==> src/rtl/mem_arbiter_pkg.sv <==
// Shared types and defaults for the fetch/data memory arbiter.
// Optional host requester is enabled by defining MEM_ARBITER_HOST_EN.
package mem_arbiter_pkg;

  typedef enum logic [1:0] {
    IDLE   = 2'd0,
    ACCESS = 2'd1,
    RESP   = 2'd2
  } state_t;

  typedef enum logic [1:0] {
    FETCH = 2'd0,
    DATA  = 2'd1,
    HOST  = 2'd2
  } req_id_t;

  localparam int DEF_MEM_LAT    = 1;
  localparam int DEF_STARVE_MAX = 4;

endpackage

==> src/rtl/mem_arb_select.sv <==
// Combinational winner selection: host > starved fetch > data > fetch.
// The host input exists only when MEM_ARBITER_HOST_EN is defined.
module mem_arb_select
  import mem_arbiter_pkg::*;
#(
  parameter int SW         = 3,
  parameter int STARVE_MAX = DEF_STARVE_MAX
) (
  input  logic          f_req,
  input  logic          d_req,
`ifdef MEM_ARBITER_HOST_EN
  input  logic          h_req,
`endif
  input  logic [SW-1:0] starve_cnt,
  output logic          grant_valid,
  output req_id_t       grant_id
);

  // priority chain; fetch overtakes data once it has waited STARVE_MAX grants
  always_comb begin
    grant_valid = 1'b0;
    grant_id    = FETCH;
`ifdef MEM_ARBITER_HOST_EN
    if (h_req) begin
      grant_valid = 1'b1;
      grant_id    = HOST;
    end else
`endif
    if (f_req && (starve_cnt == SW'(STARVE_MAX))) begin
      grant_valid = 1'b1;
      grant_id    = FETCH;
    end else if (d_req) begin
      grant_valid = 1'b1;
      grant_id    = DATA;
    end else if (f_req) begin
      grant_valid = 1'b1;
      grant_id    = FETCH;
    end else begin
      grant_valid = 1'b0;
      grant_id    = FETCH;
    end
  end

endmodule

==> src/rtl/mem_arbiter.sv <==
// Arbitrates instruction-fetch and data requesters onto one memory port.
// Define MEM_ARBITER_HOST_EN to add a highest-priority host requester (h_*).
module mem_arbiter
  import mem_arbiter_pkg::*;
#(
  parameter int AW         = 32,
  parameter int DW         = 32,
  parameter int MEM_LAT    = DEF_MEM_LAT,
  parameter int STARVE_MAX = DEF_STARVE_MAX
) (
  input  logic          clk,
  input  logic          rst,
  input  logic          f_req,
  input  logic [AW-1:0] f_addr,
  output logic          f_ack,
  output logic [DW-1:0] f_rdata,
  input  logic          d_req,
  input  logic          d_we,
  input  logic [AW-1:0] d_addr,
  input  logic [DW-1:0] d_wdata,
  output logic          d_ack,
  output logic [DW-1:0] d_rdata,
  output logic          mem_en,
  output logic          mem_wen,
  output logic [AW-1:0] mem_addr,
  output logic [DW-1:0] mem_wdata,
  input  logic [DW-1:0] mem_rdata,
  output logic          busy
`ifdef MEM_ARBITER_HOST_EN
  ,
  input  logic          h_req,
  input  logic          h_we,
  input  logic [AW-1:0] h_addr,
  input  logic [DW-1:0] h_wdata,
  output logic          h_ack,
  output logic [DW-1:0] h_rdata
`endif
);

  localparam int SW = (STARVE_MAX < 1) ? 1 : $clog2(STARVE_MAX + 1);
  localparam int LW = 3;

  state_t        state_r, state_nxt_s;
  req_id_t       id_r, id_nxt_s;
  logic          we_r, we_nxt_s;
  logic [AW-1:0] addr_r, addr_nxt_s;
  logic [DW-1:0] wdata_r, wdata_nxt_s;
  logic [LW-1:0] lat_r, lat_nxt_s;
  logic [SW-1:0] starve_r, starve_nxt_s;
  logic [DW-1:0] rdata_r;
  logic          cap_s, done_s, acc_nxt_s;
  logic          grant_valid_s;
  req_id_t       grant_id_s;

  mem_arb_select #(
    .SW         (SW),
    .STARVE_MAX (STARVE_MAX)
  ) u_select (
    .f_req       (f_req),
    .d_req       (d_req),
`ifdef MEM_ARBITER_HOST_EN
    .h_req       (h_req),
`endif
    .starve_cnt  (starve_r),
    .grant_valid (grant_valid_s),
    .grant_id    (grant_id_s)
  );

  // next-state, latch and starve-counter logic
  always_comb begin
    state_nxt_s  = state_r;
    id_nxt_s     = id_r;
    we_nxt_s     = we_r;
    addr_nxt_s   = addr_r;
    wdata_nxt_s  = wdata_r;
    lat_nxt_s    = lat_r;
    starve_nxt_s = starve_r;
    cap_s        = 1'b0;
    done_s       = 1'b0;
    case (state_r)
      IDLE: begin
        lat_nxt_s = {LW{1'b0}};
        if (grant_valid_s) begin
          state_nxt_s = ACCESS;
          id_nxt_s    = grant_id_s;
          case (grant_id_s)
            DATA: begin
              we_nxt_s    = d_we;
              addr_nxt_s  = d_addr;
              wdata_nxt_s = d_wdata;
            end
`ifdef MEM_ARBITER_HOST_EN
            HOST: begin
              we_nxt_s    = h_we;
              addr_nxt_s  = h_addr;
              wdata_nxt_s = h_wdata;
            end
`endif
            default: begin
              we_nxt_s    = 1'b0;
              addr_nxt_s  = f_addr;
              wdata_nxt_s = {DW{1'b0}};
            end
          endcase
        end else begin
          state_nxt_s = IDLE;
        end
        // host grants leave the counter alone; only fetch/data affect it
        if (grant_valid_s && (grant_id_s == FETCH)) begin
          starve_nxt_s = {SW{1'b0}};
        end else if (!f_req) begin
          starve_nxt_s = {SW{1'b0}};
        end else if (grant_valid_s && (grant_id_s == DATA) &&
                     (starve_r != SW'(STARVE_MAX))) begin
          starve_nxt_s = starve_r + SW'(1);
        end else begin
          starve_nxt_s = starve_r;
        end
      end
      ACCESS: begin
        if (lat_r == LW'(MEM_LAT - 1)) begin
          state_nxt_s = RESP;
          cap_s       = 1'b1;
        end else begin
          lat_nxt_s = lat_r + LW'(1);
        end
      end
      RESP: begin
        state_nxt_s = IDLE;
        done_s      = 1'b1;
      end
      default: begin
        state_nxt_s = IDLE;
      end
    endcase
  end

  assign acc_nxt_s = (state_nxt_s == ACCESS);

  // state, latched request and registered outputs (memory port follows next state)
  always_ff @(posedge clk) begin
    if (rst) begin
      state_r   <= IDLE;
      id_r      <= FETCH;
      we_r      <= 1'b0;
      addr_r    <= {AW{1'b0}};
      wdata_r   <= {DW{1'b0}};
      lat_r     <= {LW{1'b0}};
      starve_r  <= {SW{1'b0}};
      rdata_r   <= {DW{1'b0}};
      mem_en    <= 1'b0;
      mem_wen   <= 1'b0;
      mem_addr  <= {AW{1'b0}};
      mem_wdata <= {DW{1'b0}};
      busy      <= 1'b0;
      f_ack     <= 1'b0;
      d_ack     <= 1'b0;
      f_rdata   <= {DW{1'b0}};
      d_rdata   <= {DW{1'b0}};
`ifdef MEM_ARBITER_HOST_EN
      h_ack     <= 1'b0;
      h_rdata   <= {DW{1'b0}};
`endif
    end else begin
      state_r   <= state_nxt_s;
      id_r      <= id_nxt_s;
      we_r      <= we_nxt_s;
      addr_r    <= addr_nxt_s;
      wdata_r   <= wdata_nxt_s;
      lat_r     <= lat_nxt_s;
      starve_r  <= starve_nxt_s;
      if (cap_s) rdata_r <= mem_rdata;
      mem_en    <= acc_nxt_s;
      mem_wen   <= acc_nxt_s & we_nxt_s;
      mem_addr  <= acc_nxt_s ? addr_nxt_s : {AW{1'b0}};
      mem_wdata <= acc_nxt_s ? wdata_nxt_s : {DW{1'b0}};
      busy      <= (state_nxt_s != IDLE);
      f_ack     <= done_s && (id_r == FETCH);
      d_ack     <= done_s && (id_r == DATA);
      if (done_s && (id_r == FETCH)) f_rdata <= rdata_r;
      if (done_s && (id_r == DATA))  d_rdata <= we_r ? {DW{1'b0}} : rdata_r;
`ifdef MEM_ARBITER_HOST_EN
      h_ack     <= done_s && (id_r == HOST);
      if (done_s && (id_r == HOST))  h_rdata <= we_r ? {DW{1'b0}} : rdata_r;
`endif
    end
  end

endmodule

==> config.mk <==
export PLATFORM = asap7
export DESIGN_NAME = mem_arbiter
export DESIGN_NICKNAME = d
export VERILOG_FILES = /design/src/rtl/mem_arbiter_pkg.sv /design/src/rtl/mem_arb_select.sv /design/src/rtl/mem_arbiter.sv
export SDC_FILE = /design/constraint.sdc
export NUM_CORES = 1
export LEC_CHECK = 0
export ABC_CLOCK_PERIOD_IN_PS = 400
export BUFFER_PORTS_ARGS = -buffer_cell BUFx2_ASAP7_75t_R
export CORE_MARGIN = 0.5
export CORE_UTILIZATION = 55
export CORNER = WC
export CTS_BUF_LIST = BUFx8_ASAP7_75t_R
export CTS_CLUSTER_DIAMETER = 50
export CTS_CLUSTER_SIZE = 14
export DETAILED_ROUTE_END_ITERATION = 10
export MAX_ROUTING_LAYER = M5
export PLACE_DENSITY = 0.94
export SLEW_MARGIN = 20
export SYNTH_ARGS = -nofsm -noshare
export SYNTH_HDL_FRONTEND = slang
export SYNTH_SLANG_ARGS = --single-unit
export TNS_END_PERCENT = 10
==> constraint.sdc <==
# times in ps, capacitances in fF
create_clock -name clk -period 400 [get_ports clk]
set_input_delay 0 -clock clk [delete_from_list [all_inputs] [get_ports clk]]
set_output_delay 0 -clock clk [all_outputs]
set_load 3 [all_outputs]
==> impl_metrics.csv <==
group,metric,value,unit
run_status,status,"completed",
critical_path,critPathLaunch,"state_r[0]$_SDFF_PP0_",
clock_network,clk_transition_reported_paths,27,ps
clock_network,cts_root_buf,"BUFx8_ASAP7_75t_R",
logic_synthesis,yosys-top-cells-area,"DFFHQNx1_ASAP7_75t_R, NAND2x1_ASAP7_75t_R, BUFx2_ASAP7_75t_R",
critical_path,worst_setup_path_endpoint,"rdata_r[14]$_SDFFE_PP0P_",
logic_synthesis,yosysTopAreaCellShare,0.511,
timing,setup_slack,0.0165,ps
detailed_routing,detailroute.via_count,11009,
clock_network,clock_tree_buf_depth,3,
cells_and_area,diodes,0,
global_routing,grt_first_pass_wirelength,5270,um
critical_path,setup.reg_to_reg.worst_slack,0.02,ps
clock_network,cts.sinks,238,
critical_path,highest_fanout_seen_on_the_critical_path,20,
timing,slew_headroom,0.346,
place,io_buffer_count,265,
critical_path,cp.required,490,ps
power_and_ir_drop,p_per_area,6720,mW/mm2
cells_and_area,final_cell_count_no_fill,1583,
timing,report.final.hold_viol_count,0,
clock_network,cts_inserted_buffers,20,
critical_path,worstSetupEndpointType,"flop",
place,numPlacedInstances,1291,
power_and_ir_drop,leakagePower,2200,nW
timing,fin_worst_skew,8.08,ps
floorplan,die_width,16.7,um
clock_network,insertion_delay,113,ps
logic_synthesis,dominant_cell_type_by_area_after_synthesis,"DFFHQNx1_ASAP7_75t_R",
logic_synthesis,synth_seq_area_share,0.511,
cells_and_area,fill_cells,881,
timing,period_minus_slack,400,ps
floorplan,floorplan.initialDensity,0.554,
detailed_routing,m3WireLength,1760,um
logic_synthesis,synth_cells,1018,
detailed_routing,wire_per_inst,2.14,um
logic_synthesis,yosys.cell_types.count,29,
timing,fmax,2500,MHz
global_routing,largest_net_degree_at_the_start_of_global_routing,52,
detailed_routing,drc_markers,0,
detailed_routing,viasPerCell,6.95,
critical_path,startpoint_type,"flop",
global_routing,vias_in_the_first_global_route,10640,
detailed_routing,number_of_nets_still_failing_antenna_checks_after_routing,0,
detailed_routing,detail_route.iter0.violations,280,
clock_network,cts_tree,"built",
logic_synthesis,syn-cell-area,136,um2
detailed_routing,m4_length,464,um
clock_network,cts_htree_levels,1,
logic_synthesis,synthesis.yosys.warnings,1,
critical_path,path_class,"reg2reg",
cells_and_area,layout_common_cells,"BUFx2_ASAP7_75t_R, DFFHQNx1_ASAP7_75t_R, INVx1_ASAP7_75t_R, NAND2x1_ASAP7_75t_R, AND2x2_ASAP7_75t_R",
hold_path,holdCritPathClass,"in2reg",
run,max-cap-violations,0,
floorplan,floorplan.die.height,16.7,um
logic_synthesis,synth.net_count,1151,
critical_path,timing.rr.end,"rdata_r[14]$_SDFFE_PP0P_",
detailed_routing,firstDrtPassIters,4,
place,detailedPlace.worstSlack,4.22,ps
timing,rsz0062_at_grt,"yes",
timing,timing_worst_slew_pin_value,209,ps
timing,final_max_slew_viol_count,0,
cells_and_area,final_common_cell,"BUFx2_ASAP7_75t_R",
critical_path,timing.reg2reg.worst_path_depth,5,
place,dp.final_hpwl,1790,um
cells_and_area,layout-drive-gt1-share,0.541,
detailed_routing,drt_wl_total,3390,um
logic_synthesis,ys_seq_elements,238,
cells_and_area,nets,1601,
detailed_routing,m2_length,1030,um
logic_synthesis,yosys_most_used_dff,"DFFHQNx1_ASAP7_75t_R",
critical_path,crit_arrival,490,ps
place,replace_congestion,0.595,
global_routing,grt_remaining_overflow,0,
critical_path,regToRegStartpoint,"state_r[0]$_SDFF_PP0_",
floorplan,row_count,58,
logic_synthesis,share_of_async_settable_or_async_resettable_flops_after_synthesis,0,
timing,final-setup-viol-count,0,
cells_and_area,area.growth.synth_to_final,28.3,%
global_routing,gr-usage-all-layers,0.185,
floorplan,coreArea,245,um2
power_and_ir_drop,power.ir.vdd_worst,3.69,mV
logic_synthesis,avgSynthCellArea,0.134,um2
floorplan,pin_count,266,
timing,post-route-period-util,1.00,
floorplan,design.die.area,280,um2
-- state kept, by name (all words and copies together), names as in the netlist --
name / count
state_r: 2
mem_wdata: 32
lat_r: 3
starve_r: 3
rdata_r: 32
addr_r: 32
d_rdata: 32
d_ack: 1
f_rdata: 32
f_ack: 1
we_r: 1
wdata_r: 32
mem_addr: 32
mem_wen: 1
busy: 1
id_r: 1
-- cells in the mapped netlist (2+ instances only) --
library cell / n
OA211x2_ASAP7_75t_R: 64
DFFHQNx1_ASAP7_75t_R: 238
AND2x2_ASAP7_75t_R: 69
NAND2x1_ASAP7_75t_R: 100
INVx1_ASAP7_75t_R: 174
OA21x2_ASAP7_75t_R: 2
OA33x2_ASAP7_75t_R: 32
BUFx3_ASAP7_75t_R: 16
AO21x1_ASAP7_75t_R: 6
OR3x1_ASAP7_75t_R: 4
OR2x2_ASAP7_75t_R: 32
AND4x1_ASAP7_75t_R: 3
BUFx2_ASAP7_75t_R: 116
OAI22x1_ASAP7_75t_R: 32
BUFx6f_ASAP7_75t_R: 5
AO32x1_ASAP7_75t_R: 35
AND3x1_ASAP7_75t_R: 66
NOR2x1_ASAP7_75t_R: 6
INVx3_ASAP7_75t_R: 2
AOI21x1_ASAP7_75t_R: 2
OR5x1_ASAP7_75t_R: 3
BUFx4f_ASAP7_75t_R: 3
OAI21x1_ASAP7_75t_R: 2
-- per-stage QoR --
| step | hold WS [ps] | total power, mW | area [um2] | setup TNS [ps] | utilization |
|---|---|---|---|---|---|
| 2_1_floorplan | 33.1 | 0.805 | 136 | 0 | - |
| 3_3_place_gp | 55.8 | 0.836 | 151 | 0 | 0.615 |
| 3_5_place_dp | 56.1 | 0.839 | 151 | 0 | 0.615 |
| 4_1_cts | -12.5 | 1.16 | 174 | 0 | 0.708 |
| 5_1_grt | 1.07 | 1.20 | 174 | -9.53 | 0.711 |
| 6_report | 5.03 | 1.17 | 174 | 0 | 0.711 |
-- timing repair --
item	CTS	global route
resized for setup	0	7
hold endpoints to repair	170	5
setup endpoints to repair	0	40
hold buffers	263	5
setup buffers	0	2
-- routing by layer --
metal  track usage  share of wire  vias up
M1               -              -     4168
M2           0.303           0.30     5560
M3           0.316           0.52     1101
M4          0.0372           0.14      180
M5          0.0322          0.037        0
M6               -              0        0
M7               -              0        -
-- cell families after synthesis --
logic type / share of synthesized area
compound gates: 0.166
buf+inv: 0.137
flops: 0.511
simple gates: 0.186
-- final cells by class --
class	count	area [um2]	share of cell area
repair buffers	568	42.3	0.243
clock buffers	21	3.67	0.0211
inverters	176	7.81	0.0448
multi-input cells	464	47.9	0.274
well taps	116	3.38	0.0194
flip-flops and latches	238	69.4	0.398
-- critical path: stages (launching register included) --
cell and delay [ps]:
DFFHQNx1_ASAP7_75t_R 101, BUFx6f_ASAP7_75t_R 45, OR5x1_ASAP7_75t_R 86, BUFx10_ASAP7_75t_R 60
NAND2x1_ASAP7_75t_R 28, OA211x2_ASAP7_75t_R 46
-- worst min-delay path by stage --
stage,startpoint,to,slack (ps),depth (start not counted)
6_report,d_wdata[17],wdata_r[17]$_SDFF_PP0_,5,5
3_3_place_gp,mem_rdata[0],rdata_r[0]$_SDFFE_PP0P_,56,2
4_1_cts,mem_rdata[24],rdata_r[24]$_SDFFE_PP0P_,-12,4
3_5_place_dp,mem_rdata[22],rdata_r[22]$_SDFFE_PP0P_,56,2
2_1_floorplan,d_req,starve_r[2]$_SDFFE_PP0P_,33,3
5_1_grt,d_wdata[29],wdata_r[29]$_SDFF_PP0_,1,5
-- power by group --
part	total, mW	internal (mW)	switching (mW)
clock network	0.307	0.140	0.168
registers	0.630	0.609	0.0207
logic	0.235	0.118	0.115
total	1.17	0.867	0.303
(Power assumes the default switching activity.)
